<file path="src/rtl/waterfall_led_ctrl.sv">
// waterfall_led_ctrl: chaser LED controller with prescaled step tick, speed select, four motion modes
// and registered outputs. Define WATERFALL_TRAIL_EN to add a one-LED trail in the single-dot modes.
module waterfall_led_ctrl #(
  parameter int NUM_LEDS = 8,
  parameter int TICK_DIV = 50_000_000,
  localparam int POS_W = $clog2(NUM_LEDS)
) (
  input  logic                clk,
  input  logic                rst,
  input  logic                en,
  input  logic                clr_n,
  input  logic                stop_n,
  input  logic [1:0]          mode,
  input  logic [1:0]          speed,
  output logic [NUM_LEDS-1:0] led,
  output logic [POS_W-1:0]    pos,
  output logic                step
);

  localparam int PRE_W = (TICK_DIV > 1) ? $clog2(TICK_DIV) : 1;
  localparam logic [PRE_W-1:0] PRE_LAST = PRE_W'(TICK_DIV - 1);
  localparam logic [POS_W-1:0] POS_LAST = POS_W'(NUM_LEDS - 1);

  typedef enum logic {DIR_UP = 1'b0, DIR_DOWN = 1'b1} dir_t;

  logic [PRE_W-1:0]    pre_reg;
  logic [2:0]          post_reg;
  logic [POS_W-1:0]    pos_reg;
  dir_t                dir_reg;
  logic                step_reg;
  logic [NUM_LEDS-1:0] led_reg;

  logic                base_tick;
  logic                step_fire;
  logic [2:0]          post_mask;
  logic [POS_W-1:0]    move_pos;
  dir_t                move_dir;
  logic [POS_W-1:0]    pos_next;
  dir_t                dir_next;
  logic [POS_W-1:0]    trail_next;
  logic [NUM_LEDS-1:0] bar_bits;
  logic [NUM_LEDS-1:0] dot_bits;
  logic [NUM_LEDS-1:0] led_next;

`ifdef WATERFALL_TRAIL_EN
  logic [POS_W-1:0]    trail_reg;
`endif

  always_comb begin
    case (speed)
      2'b00:   post_mask = 3'b000;
      2'b01:   post_mask = 3'b001;
      2'b10:   post_mask = 3'b011;
      default: post_mask = 3'b111;
    endcase
    base_tick = (pre_reg == PRE_LAST);
    step_fire = base_tick && ((post_reg & post_mask) == post_mask);

    move_pos = pos_reg;
    move_dir = dir_reg;
    case (mode)
      2'b01: move_pos = (pos_reg == '0) ? POS_LAST : pos_reg - POS_W'(1);
      2'b10: begin
        // Ping-pong turns around on the end step itself, so end LEDs never dwell.
        if (dir_reg == DIR_UP) begin
          if (pos_reg == POS_LAST) begin
            move_pos = POS_LAST - POS_W'(1);
            move_dir = DIR_DOWN;
          end else begin
            move_pos = pos_reg + POS_W'(1);
          end
        end else begin
          if (pos_reg == '0) begin
            move_pos = POS_W'(1);
            move_dir = DIR_UP;
          end else begin
            move_pos = pos_reg - POS_W'(1);
          end
        end
      end
      default: move_pos = (pos_reg == POS_LAST) ? '0 : pos_reg + POS_W'(1);
    endcase

    if (!clr_n) begin
      pos_next = '0;
      dir_next = DIR_UP;
    end else if (stop_n && step_fire) begin
      pos_next = move_pos;
      dir_next = move_dir;
    end else begin
      pos_next = pos_reg;
      dir_next = dir_reg;
    end

`ifdef WATERFALL_TRAIL_EN
    if (!clr_n)
      trail_next = '0;
    else if (stop_n && step_fire)
      trail_next = pos_reg;
    else
      trail_next = trail_reg;
`else
    trail_next = pos_next;
`endif
  end

  // LED pattern is built from the next position so led and pos change on the same edge.
  genvar gi;
  generate
    for (gi = 0; gi < NUM_LEDS; gi++) begin : g_pattern
      assign bar_bits[gi] = (POS_W'(gi) <= pos_next);
      assign dot_bits[gi] = (pos_next == POS_W'(gi)) || (trail_next == POS_W'(gi));
    end
  endgenerate

  assign led_next = (mode == 2'b11) ? bar_bits : dot_bits;

  always_ff @(posedge clk) begin
    if (rst) begin
      pre_reg  <= '0;
      post_reg <= '0;
      pos_reg  <= '0;
      dir_reg  <= DIR_UP;
      step_reg <= 1'b0;
      led_reg  <= '0;
`ifdef WATERFALL_TRAIL_EN
      trail_reg <= '0;
`endif
    end else begin
      pos_reg <= pos_next;
      dir_reg <= dir_next;
      led_reg <= en ? led_next : '0;
`ifdef WATERFALL_TRAIL_EN
      trail_reg <= trail_next;
`endif
      if (!clr_n) begin
        pre_reg  <= '0;
        post_reg <= '0;
        step_reg <= 1'b0;
      end else if (!stop_n) begin
        step_reg <= 1'b0;
      end else begin
        pre_reg  <= base_tick ? '0 : pre_reg + PRE_W'(1);
        step_reg <= step_fire;
        if (base_tick)
          post_reg <= step_fire ? 3'b000 : post_reg + 3'b001;
      end
    end
  end

  assign led  = led_reg;
  assign pos  = pos_reg;
  assign step = step_reg;

endmodule

</file>
<file path="config.mk">
export PLATFORM = ihp-sg13g2
export DESIGN_NAME = waterfall_led_ctrl
export DESIGN_NICKNAME = d
export VERILOG_FILES = /design/src/rtl/waterfall_led_ctrl.sv
export SDC_FILE = /design/constraint.sdc
export NUM_CORES = 1
export LEC_CHECK = 0
export ABC_AREA = 0
export BUFFER_PORTS_ARGS = -buffer_cell sg13g2_buf_2
export CORE_AREA = 24 24 128 131
export DETAILED_ROUTE_END_ITERATION = 12
export DIE_AREA = 0 0 152 155
export PLACE_DENSITY = 0.55
export SLEW_MARGIN = 15
export SYNTH_ARGS = -nofsm -noshare
export SYNTH_HDL_FRONTEND = slang
export SYNTH_SLANG_ARGS = --single-unit
</file>
<file path="constraint.sdc">
create_clock -name clk -period 2.2 [get_ports clk]
set_input_delay 0.22 -clock clk [delete_from_list [all_inputs] [get_ports clk]]
set_output_delay 0.22 -clock clk [all_outputs]
set_load 0.01 [all_outputs]
</file>
==> load_flow_metrics.sql, run 1 <==
INSERT INTO impl_metrics (metric_group, metric, value, unit) VALUES
('status', 'run_status', 'finished clean', ''),
('floorplanning', 'core', '10580', 'µm²'),
('critical_path', 'startpoint', 'pre_reg[20]', ''),
('place', 'globalplace.congestion', '0.4981', ''),
('global_route', 'grt_start_max_net_pins', '9', ''),
('cells_and_area', 'largest_register_ff_count', '26', ''),
('drt', 'wl_metal3', '2921', 'µm'),
('critical_path', 'timing.critical_path.from_type', 'flip-flop', ''),
('yosys', 'post-synth-top-count-cell', 'sg13g2_dfrbpq_1', ''),
('yosys', 'seq_area_frac_synth', '49.01', '%'),
('pwr', 'total_power', '1.418', 'mW'),
('yosys', 'yosys_register_bits', '42', ''),
('yosys', 'synth.distinct_cells', '33', ''),
('sta', 'hold_viol_final', '0', ''),
('yosys', 'yosys-mux-area-fraction', '0.9076', '%'),
('yosys', 'synth_compound_gate_area_share', '7.559', '%'),
('pwr', 'ir_worst_vdd', '2.304', 'mV'),
('drt', 'antenna_violating_nets_post_route', '0', ''),
('pwr', 'p_leak', '369.2', 'nW'),
('critical_path', 'path_max_fanout', '8', ''),
('critical_path', 'r2r_slack', '0.46', 'ns'),
('drt', 'vias', '1810', ''),
('floorplanning', 'num_rows', '27', ''),
('yosys', 'most_common_library_cells_after_synthesis', '42 x sg13g2_dfrbpq_1, 39 x sg13g2_nor2_1, 16 x sg13g2_nand2_1', ''),
('yosys', 'synth-warning-count', '1', ''),
('yosys', 'synthesis.area_per_instance', '16.59', 'µm²'),
('cells_and_area', 'fin_nets', '335', ''),
('sta', 'final_period_utilization', '79.02', '%'),
('clocking', 'cts_buffer_depth', '2', ''),
('critical_path', 'crit_type', 'flip-flop to flip-flop', ''),
('drt', 'drt_first_pass_iters', '4', ''),
('sta', 'max_freq', '575.2', 'MHz'),
('pwr', 'total_switching_power', '215.8', 'µW'),
('sta', 'fin_tns_setup', '0', 'ns'),
('sta', 'max-slew-margin-rel', '88.39', '%'),
('global_route', 'first_global_vias', '1875', ''),
('cells_and_area', 'diodes', '0', ''),
('job', 'maxCapViolations', '0', ''),
('sta', 'timing.clock.skew', '0.007333', 'ns'),
('global_route', 'gr_usage_total', '4.280', '%'),
('place', 'io_buffer_count', '20', ''),
('yosys', 'synth.top_cells.by_area', 'sg13g2_dfrbpq_1 49%, sg13g2_nor2_1 6.7%, sg13g2_xor2_1 5.2%', ''),
('drt', 'viasPerCell', '5.485', ''),
('clocking', 'cts_inserted_buffers', '9', ''),
('sta', 'setup_viol_count_final', '0', ''),
('pwr', 'clkPwrFrac', '24.4', '%'),
('yosys', 'synth_top_area_share', '49.01', '%'),
('floorplanning', 'starting_density', '39.68', '%'),
('drt', 'detail_route.wirelength.metal2', '3759', 'µm'),
('floorplanning', 'die_h', '155', 'µm'),
('global_route', 'grt_antenna_before_repair', '0', ''),
('pwr', 'power.internal', '1.201', 'mW'),
('floorplanning', 'dieArea', '23560', 'µm²'),
('drt', 'route.final.wire_length', '6769', 'µm'),
('clocking', 'cts_setup_buffers', '0', ''),
('pwr', 'power_density', '294.5', 'nW/µm²'),
('yosys', 'synthXorXnorAreaFrac', '10.03', '%'),
('clocking', 'clock_tree.htree_level_count', '3', ''),
('floorplanning', 'dieWidth', '152', 'µm'),
('critical_path', 'critPathCapture', 'led[1]', ''),
('clocking', 'insertion_delay', '0.23', 'ns'),
('clocking', 'post_cts.resized_instances', '0', ''),
('hold_path', 'hold_path.class', 'input pin to flip-flop', ''),
('drt', 'routed_wire_length_per_instance', '20.51', 'µm'),
('clocking', 'tritoncts', 'built', ''),
('clocking', 'clkTransAtPathRegs', '0.05', 'ns'),
('floorplanning', 'top_level_ports', '21', ''),
('yosys', 'ys_dominant_reg_cell', 'sg13g2_dfrbpq_1', ''),
('drt', 'drc_errors', '0', ''),
('clocking', 'holdBufCountCts', '0', ''),
('floorplanning', 'tap-cell-count', '0', '');
-- cell families after synthesis --
family,after synthesis
muxes,2
AOI/OAI and AO/OA,32
buffers and inverters,18
other,1
xor gates and xnor gates,29
DFF,42
and+or+nand+nor,129
-- metal layers --
layer	global-route usage, %	vias up	share of wire (%)
Metal1	-	997	-
Metal2	11.37	803	56
Metal3	6.376	10	43
Metal4	0	0	1.3
Metal5	0	-	0
-- layout make-up --
class / instances / area, µm² / share of cell area (%)
clock buffer: 9 / 130.6 / 2.714
multi-input combinational: 192 / 1985 / 41.24
sequential: 42 / 2058 / 42.74
tie: 42 / 304.8 / 6.332
clock inverter: 6 / 32.66 / 0.6785
timing repair buffer: 30 / 254.0 / 5.277
inverter: 9 / 48.99 / 1.018
-- stage by stage --
step	setup WS (ns)	util (%)	hold slack [ns]	std cells	area, µm²
4_1_cts	0.4429	45.49	0.1840	330	4814
3_5_place_dp	0.4486	43.95	0.2870	315	4650
3_3_place_gp	0.5052	43.95	0.2929	315	4650
6_report	0.4615	45.49	0.1970	330	4814
5_1_grt	0.2751	45.49	0.1945	330	4814
2_1_floorplan	0.8236	-	0.2631	294	4496
-- critical path, stage by stage (launching register included) --
cell	delay, ns
sg13g2_dfrbpq_1	0.23
sg13g2_nand4_1	0.17
sg13g2_nor4_2	0.18
sg13g2_nand4_1	0.26
sg13g2_nor2_2	0.19
sg13g2_buf_1	0.19
sg13g2_and2_1	0.13
sg13g2_a21o_1	0.13
sg13g2_mux2_1	0.16
-- placed cells by master, fill, tap and decap left out, types with 12 or more instances in the layout --
| master | netlist | layout |
|---|---|---|
| sg13g2_xnor2_1 | 14 | 14 |
| sg13g2_inv_1 | 9 | 15 |
| sg13g2_dfrbpq_1 | 42 | 42 |
| sg13g2_tiehi | 1 | 42 |
| sg13g2_nand3_1 | 12 | 12 |
| sg13g2_a21oi_1 | 15 | 15 |
| sg13g2_nand2_1 | 16 | 16 |
| sg13g2_xor2_1 | 15 | 15 |
| sg13g2_buf_2 | 1 | 20 |
| sg13g2_nor2_1 | 39 | 39 |
-- worst min-delay path by stage --
stage           startpoint           to  slack [ns]  depth (start not counted)
5_1_grt                 en       led[3]        0.19                          3
3_3_place_gp   post_reg[2]  post_reg[2]        0.29                          2
3_5_place_dp   post_reg[2]  post_reg[2]        0.29                          2
4_1_cts                 en       led[3]        0.18                          3
2_1_floorplan  pre_reg[17]  pre_reg[17]        0.26                          2
6_report                en       led[3]        0.20                          3
-- power groups by stage --
stage | clock [mW] | combinational, mW | sequential (mW)
6_report | 0.346 | 0.0393 | 1.03
5_1_grt | 0.396 | 0.0451 | 1.03
4_1_cts | 0.363 | 0.0386 | 1.03
3_5_place_dp | 0 | 0.0386 | 1.05
3_3_place_gp | 0 | 0.0384 | 1.05
2_1_floorplan | 0 | 0.0242 | 1.05
Note: power is estimated with default switching activity, not from simulation.
==> run 2, diff against run 1 <==
- PLACE_DENSITY: 0.55 -> 0.58
- clock period: 2.2 -> 1.4 ns (I/O delays scaled with it)
==> run 2 against run 1 <==
Compared with the run above:
- the run now ends with negative setup slack unresolved
- register-to-register slack worse by 0.48 ns
- die area is the same
- highest routed layer unchanged
- largest cell class unchanged
- wire length grew 7.3%
- first-iteration DRC count is 4.5% higher
- sequential power is 57% higher
- hold slack got worse by 0.084 ns
- count of clock-buffer cells in the layout is the same
==> load_flow_metrics.sql, run 2 (synthesis gave the netlist of run 1 again) <==
INSERT INTO impl_metrics (metric_group, metric, value, unit) VALUES
('floorplanning', 'starting_density', '39.68', '%'),
('drt', 'detail_route.iter0.violations', '117', ''),
('sta', 'drv_slew', '0', ''),
('critical_path', 'required', '1.52', 'ns'),
('sta', 'hold_viol_final', '0', ''),
('cells_and_area', 'fin_nets', '384', ''),
('floorplanning', 'dieWidth', '152', 'µm'),
('drt', 'wl_metal3', '2925', 'µm'),
('critical_path', 'path_max_fanout', '4', ''),
('drt', 'route.metal4.wl', '122', 'µm'),
('floorplanning', 'num_rows', '27', ''),
('cells_and_area', 'diodes', '0', ''),
('clocking', 'cts_buffer_depth', '2', ''),
('floorplanning', 'top_level_ports', '21', ''),
('pwr', 'total_power', '2.216', 'mW'),
('critical_path', 'regToRegStartpoint', 'pre_reg[9]', ''),
('place', 'io_buffer_count', '20', ''),
('cells_and_area', 'fin_cells', '379', ''),
('cells_and_area', 'most-common-layout-cells', '52 x sg13g2_buf_1, 42 x sg13g2_tiehi, 37 x sg13g2_nor2_1, 37 x sg13g2_dfrbpq_1, 25 x sg13g2_buf_2', ''),
('critical_path', 'critical_path.max_stage_delay', '0.21', 'ns'),
('clocking', 'tritoncts', 'built', ''),
('place', 'dp.cells', '352', ''),
('pwr', 'p_leak', '345.5', 'nW'),
('sta', 'period_minus_slack', '1.422', 'ns'),
('clocking', 'ctsRootBufferMaster', 'sg13g2_buf_4', ''),
('critical_path', 'startpoint', 'pre_reg[9]', ''),
('drt', 'routed_wire_length_per_instance', '19.17', 'µm'),
('drt', 'detail_route.wirelength.metal2', '4218', 'µm'),
('cells_and_area', 'leading_cell_type_in_the_layout_fill_and_taps_excluded', 'sg13g2_buf_1', ''),
('cells_and_area', 'post-route-util', '49.59', '%'),
('drt', 'vias', '1986', ''),
('clocking', 'clock_tree.htree_level_count', '3', ''),
('critical_path', 'timing.critical_path.depth', '8', ''),
('floorplanning', 'die_h', '155', 'µm'),
('floorplanning', 'tap-cell-count', '0', ''),
('cells_and_area', 'largest_register_ff_count', '26', ''),
('global_route', 'first_global_vias', '1963', ''),
('critical_path', 'timing.critical_path.cells', 'or4_1 > nor3_2 > nand4_1 > nor2_2 > buf_1 > and2_1 > a21o_1 > mux2_1', ''),
('sta', 'final.hold.worst_slack', '0.1129', 'ns'),
('clocking', 'cts_inserted_buffers', '9', ''),
('sta', 'setup_repair_after_global_routing_missed_its_margin', 'true', ''),
('pwr', 'power_density', '422.4', 'nW/µm²'),
('job', 'maxCapViolations', '0', ''),
('critical_path', 'worst-r2r-cell-count', '8', ''),
('status', 'failed_checks', 'negative setup slack', ''),
('floorplanning', 'dieArea', '23560', 'µm²'),
('critical_path', 'critPathCaptureType', 'flip-flop', ''),
('sta', 'final.setup.worst_slack', '-0.02235', 'ns'),
('sta', 'final_period_utilization', '101.6', '%'),
('sta', 'max_freq', '703.1', 'MHz'),
('critical_path', 'crit_type', 'flip-flop to flip-flop', ''),
('global_route', 'gr_usage_total', '4.394', '%'),
('drt', 'drc_errors', '0', ''),
('status', 'run_status', 'finished, violations left', ''),
('critical_path', 'worst_path_dominant_cell_family', 'simple AND/OR/NAND/NOR gates', ''),
('critical_path', 'critPathSlowestCell', 'sg13g2_or4_1', ''),
('drt', 'drt_first_pass_iters', '4', ''),
('place', 'globalplace.congestion', '0.4891', ''),
('clocking', 'clock_sinks', '42', ''),
('clocking', 'clkTransAtPathRegs', '0.05', 'ns'),
('sta', 'setup_viol_count_final', '3', ''),
('global_route', 'grt_antenna_before_repair', '0', ''),
('sta', 'max-slew-margin-rel', '92.27', '%'),
('global_route', 'globalRouteOverflowTotal', '0', ''),
('hold_path', 'hold_path.class', 'input pin to flip-flop', ''),
('critical_path', 'worstPathArrival', '1.54', 'ns'),
('sta', 'max_slew.worst_pin.slew', '0.1939', 'ns'),
('drt', 'route.final.wire_length', '7266', 'µm'),
('critical_path', 'critPathCapture', 'led[1]', ''),
('critical_path', 'worst-path-buf-inv', '1', ''),
('clocking', 'insertion_delay', '0.23', 'ns'),
('drt', 'viasPerCell', '5.240', ''),
('clocking', 'holdBufCountCts', '0', ''),
('sta', 'fanout_violations', '0', ''),
('critical_path', 'timing.rr.end', 'led[1]', ''),
('global_route', 'grt_start_max_net_pins', '9', ''),
('floorplanning', 'core', '10580', 'µm²'),
('critical_path', 'timing.critical_path.from_type', 'flip-flop', ''),
('critical_path', 'r2r_slack', '-0.02', 'ns'),
('cells_and_area', 'area_growth_syn_to_layout', '24.98', '%'),
('sta', 'timing.clock.skew', '0.005332', 'ns'),
('cells_and_area', 'final_layout_size_suffix_gt1_share', '15.83', '%'),
('global_route', 'wire_length_of_the_first_global_routing_pass', '11870', 'µm'),
('drt', 'antenna_violating_nets_post_route', '0', ''),
('place', 'hpwl', '5676', 'µm'),
('pwr', 'ir_worst_vdd', '6.111', 'mV');
-- run 2: cell types whose count changed in the layout (fill, tap and decap cells not counted), sizes merged --
cell	delta
buf	+49
-- run 2: how the worst min path moves through the flow --
| stage | from | end | slack, ns | cells after the start |
|---|---|---|---|---|
| 6_report | en | led[0] | 0.11 | 3 |
| 5_1_grt | en | led[0] | 0.1 | 3 |
| 4_1_cts | en | led[3] | 0.1 | 3 |
| 3_5_place_dp | post_reg[2] | post_reg[2] | 0.29 | 2 |
| 3_3_place_gp | post_reg[2] | post_reg[2] | 0.29 | 2 |
| 2_1_floorplan | en | led[0] | 0.25 | 2 |
-- run 2: where the power goes --
group	internal (mW)	switching, mW
combinational	0.0205	0.0458
sequential	1.62	0.00114
clock	0.249	0.278
-- run 2: through the flow --
stage	TNS (ns)	worst slack (ns)	area (µm²)
after floorplan	0	0.02362	4496
after global placement	0	0.004212	4941
after detailed placement	-0.05144	-0.01755	4941
after CTS	0	0.00006750	5122
after global routing	-0.7797	-0.1043	5247
final	-0.03822	-0.02235	5247
-- run 2: final cells by class --
type | instances | area (µm²)
clock buffer | 9 | 130.6
clock inverter | 6 | 32.66
fill | 648 | 5334
inverter | 9 | 48.99
multi-input combinational | 192 | 2012
sequential | 42 | 2067
tie | 42 | 304.8
timing repair buffer | 79 | 651.4
-- run 2: per-layer routing --
layer   share of wire [%]  vias to the layer above  global-route usage, %
Metal5                  0                        -                      0
Metal4                1.7                        0                      0
Metal3                 40                       25                  6.376
Metal2                 58                      861                  11.90
Metal1                  -                     1100                      -
-- run 2: worst register-to-register path, stage by stage, from the launching register on --
cell             delay [ns]
sg13g2_dfrbpq_2        0.20
sg13g2_or4_1           0.21
sg13g2_nor3_2          0.11
sg13g2_nand4_1         0.16
sg13g2_nor2_2          0.15
sg13g2_buf_1           0.10
sg13g2_and2_1          0.09
sg13g2_a21o_1          0.13
sg13g2_mux2_1          0.16
-- run 2: repair_timing --
| item | in CTS | in global routing |
|---|---|---|
| pin swaps | 4 | 18 |
| setup buffers | 2 | 10 |
| setup endpoints to repair | 7 | 18 |
| resized for setup | 1 | 17 |
==> run 3, diff against run 2 <==
- SKIP_CTS_REPAIR_TIMING: not set -> 1
==> run 3 against run 2 <==
Compared with the run above:
- the run still ends with negative setup slack unresolved
- fmax is essentially flat
- cell area grew 0.21%
- register-to-register slack is essentially flat
- combinational power increased by 1%
- clock skew about the same
- critical path depth unchanged
==> load_flow_metrics.sql, run 3 (synthesis gave the netlist of run 1 again) <==
INSERT INTO impl_metrics (metric_group, metric, value, unit) VALUES
('place', 'dp.cells', '352', ''),
('sta', 'hold_viol_final', '0', ''),
('drt', 'route.final.wire_length', '7268', 'µm'),
('status', 'run_status', 'finished, violations left', ''),
('critical_path', 'critPathSlowestCell', 'sg13g2_or4_1', ''),
('critical_path', 'r2r_slack', '-0.02', 'ns'),
('cells_and_area', 'leading_cell_type_in_the_layout_fill_and_taps_excluded', 'sg13g2_buf_1', ''),
('global_route', 'grt_antenna_before_repair', '0', ''),
('clocking', 'clock_tree.htree_level_count', '3', ''),
('sta', 'setup_repair_after_global_routing_missed_its_margin', 'true', ''),
('clocking', 'cts_buffer_depth', '2', ''),
('cells_and_area', 'area_growth_syn_to_layout', '25.24', '%'),
('global_route', 'globalRouteOverflowTotal', '0', ''),
('place', 'hpwl', '5676', 'µm'),
('hold_path', 'hold_path.class', 'input pin to flip-flop', ''),
('global_route', 'first_global_vias', '1958', ''),
('floorplanning', 'dieWidth', '152', 'µm'),
('critical_path', 'path_max_fanout', '4', ''),
('cells_and_area', 'fillerInstances', '643', ''),
('cells_and_area', 'most-common-layout-cells', '47 x sg13g2_buf_1, 42 x sg13g2_tiehi, 39 x sg13g2_nor2_1, 38 x sg13g2_dfrbpq_1, 23 x sg13g2_buf_2', ''),
('cells_and_area', 'fin_cells', '374', ''),
('sta', 'drv_slew', '0', ''),
('clocking', 'cts_inserted_buffers', '9', ''),
('critical_path', 'critPathCaptureType', 'flip-flop', ''),
('status', 'failed_checks', 'negative setup slack', ''),
('cells_and_area', 'diodes', '0', ''),
('cells_and_area', 'ff_latch_area', '2065', 'µm²'),
('pwr', 'power_density', '422.0', 'nW/µm²'),
('floorplanning', 'top_level_ports', '21', ''),
('critical_path', 'crit_type', 'flip-flop to flip-flop', ''),
('cells_and_area', 'largest_register_ff_count', '26', ''),
('critical_path', 'required', '1.52', 'ns'),
('floorplanning', 'dieArea', '23560', 'µm²'),
('cells_and_area', 'multiInputGateArea', '2032', 'µm²'),
('floorplanning', 'tap-cell-count', '0', ''),
('drt', 'detail_route.iter0.violations', '108', ''),
('sta', 'max_freq', '702.9', 'MHz'),
('critical_path', 'timing.critical_path.from_type', 'flip-flop', ''),
('floorplanning', 'num_rows', '27', ''),
('job', 'maxCapViolations', '0', ''),
('sta', 'final_period_utilization', '101.6', '%'),
('global_route', 'wire_length_of_the_first_global_routing_pass', '11830', 'µm'),
('sta', 'max_slew.worst_pin.slew', '0.2031', 'ns'),
('drt', 'vias', '2007', ''),
('critical_path', 'worstPathArrival', '1.54', 'ns'),
('place', 'globalplace.congestion', '0.4891', ''),
('sta', 'period_minus_slack', '1.423', 'ns'),
('cells_and_area', 'post-route-util', '49.69', '%'),
('cells_and_area', 'final_layout_size_suffix_gt1_share', '16.31', '%'),
('pwr', 'ir_worst_vdd', '11.53', 'mV'),
('place', 'io_buffer_count', '20', ''),
('sta', 'timing.clock.skew', '0.005790', 'ns'),
('cells_and_area', 'postLayoutCellArea', '5258', 'µm²'),
('pwr', 'p_leak', '346.0', 'nW'),
('clocking', 'ctsRootBufferMaster', 'sg13g2_buf_4', ''),
('clocking', 'clkTransAtPathRegs', '0.05', 'ns'),
('sta', 'max-slew-margin-rel', '91.90', '%'),
('drt', 'routed_wire_length_per_instance', '19.43', 'µm'),
('drt', 'antenna_violating_nets_post_route', '0', ''),
('global_route', 'metal3_usage', '6.376', '%'),
('clocking', 'clock_sinks', '42', ''),
('place', 'placedInstanceArea', '4941', 'µm²'),
('critical_path', 'critical_path.max_stage_delay', '0.21', 'ns'),
('clocking', 'tritoncts', 'built', ''),
('sta', 'fanout_violations', '0', ''),
('drt', 'drt_first_pass_iters', '4', ''),
('global_route', 'global_route.usage.metal4', '0', '%'),
('global_route', 'grtUsagemetal2', '11.84', '%'),
('drt', 'viasPerCell', '5.366', ''),
('global_route', 'grt_start_max_net_pins', '9', ''),
('cells_and_area', 'fin_nets', '379', ''),
('place', 'place_ws', '-0.01755', 'ns'),
('global_route', 'gr_usage_total', '4.381', '%'),
('global_route', 'grt_most_used_layer', 'Metal2', ''),
('sta', 'setup_viol_count_final', '4', ''),
('floorplanning', 'die_h', '155', 'µm'),
('critical_path', 'timing.critical_path.cells', 'or4_1 > nor3_2 > nand4_1 > nor2_2 > buf_2 > o21ai_1 > a21o_1 > mux2_1', ''),
('sta', 'final.setup.worst_slack', '-0.02272', 'ns'),
('floorplanning', 'starting_density', '39.68', '%'),
('clocking', 'insertion_delay', '0.23', 'ns'),
('floorplanning', 'core', '10580', 'µm²'),
('drt', 'drc_errors', '0', '');
[run 3: cell types whose count changed in the layout (fill, tap and decap cells not counted), moves of 2 or more]
cell,before,now
sg13g2_buf_1,52,47
sg13g2_nor3_1,6,3
sg13g2_nor3_2,4,7
sg13g2_buf_2,25,23
sg13g2_buf_8,2,4
sg13g2_nor2_1,37,39
sg13g2_nor2_2,4,2
[run 3: stage by stage]
step | power, mW | TNS [ns] | hold WS [ns]
floorplan | 1.682 | 0 | 0.2499
global placement | 1.708 | 0 | 0.2868
detailed placement | 1.709 | -0.05144 | 0.2926
CTS | 2.237 | -0.1299 | 0.09753
global route | 2.299 | -0.6075 | 0.1062
finish | 2.219 | -0.06398 | 0.1239
[run 3: final cells by class]
type / count / area share [%]
clock buffer: 9 / 2.484
clock inverter: 6 / 0.6211
inverter: 9 / 0.9317
multi-input combinational: 192 / 38.65
sequential: 42 / 39.27
tie: 42 / 5.797
timing repair buffer: 74 / 12.25
[run 3: worst max-delay path, delay by kind of cell (launching register included)]
kind / cells / cell delay, ns
simple gates: 4 / 0.66
flops: 1 / 0.20
compound gates: 2 / 0.20
buf+inv: 1 / 0.13
mux: 1 / 0.13
[run 3: power by group]
group	internal, mW	total [mW]	switching (mW)
sequential	1.62	1.62	0.00113
combinational	0.0205	0.0672	0.0467
clock	0.249	0.529	0.279
[run 3: layer usage]
layer	wire [µm]	vias up	share of wire, %
Metal1	-	1089	-
Metal5	0	-	0
Metal4	207	0	2.8
Metal3	2928	45	40
Metal2	4132	873	57
[run 3: path summary, 6_finish.rpt]
path               startpoint          end  cells past startpoint
setup / recovery   pre_reg[9]       led[1]                      8
hold / removal             en       led[0]                      3
setup reg to reg   pre_reg[9]       led[1]                      8
hold reg to reg   pre_reg[17]  pre_reg[17]                      2
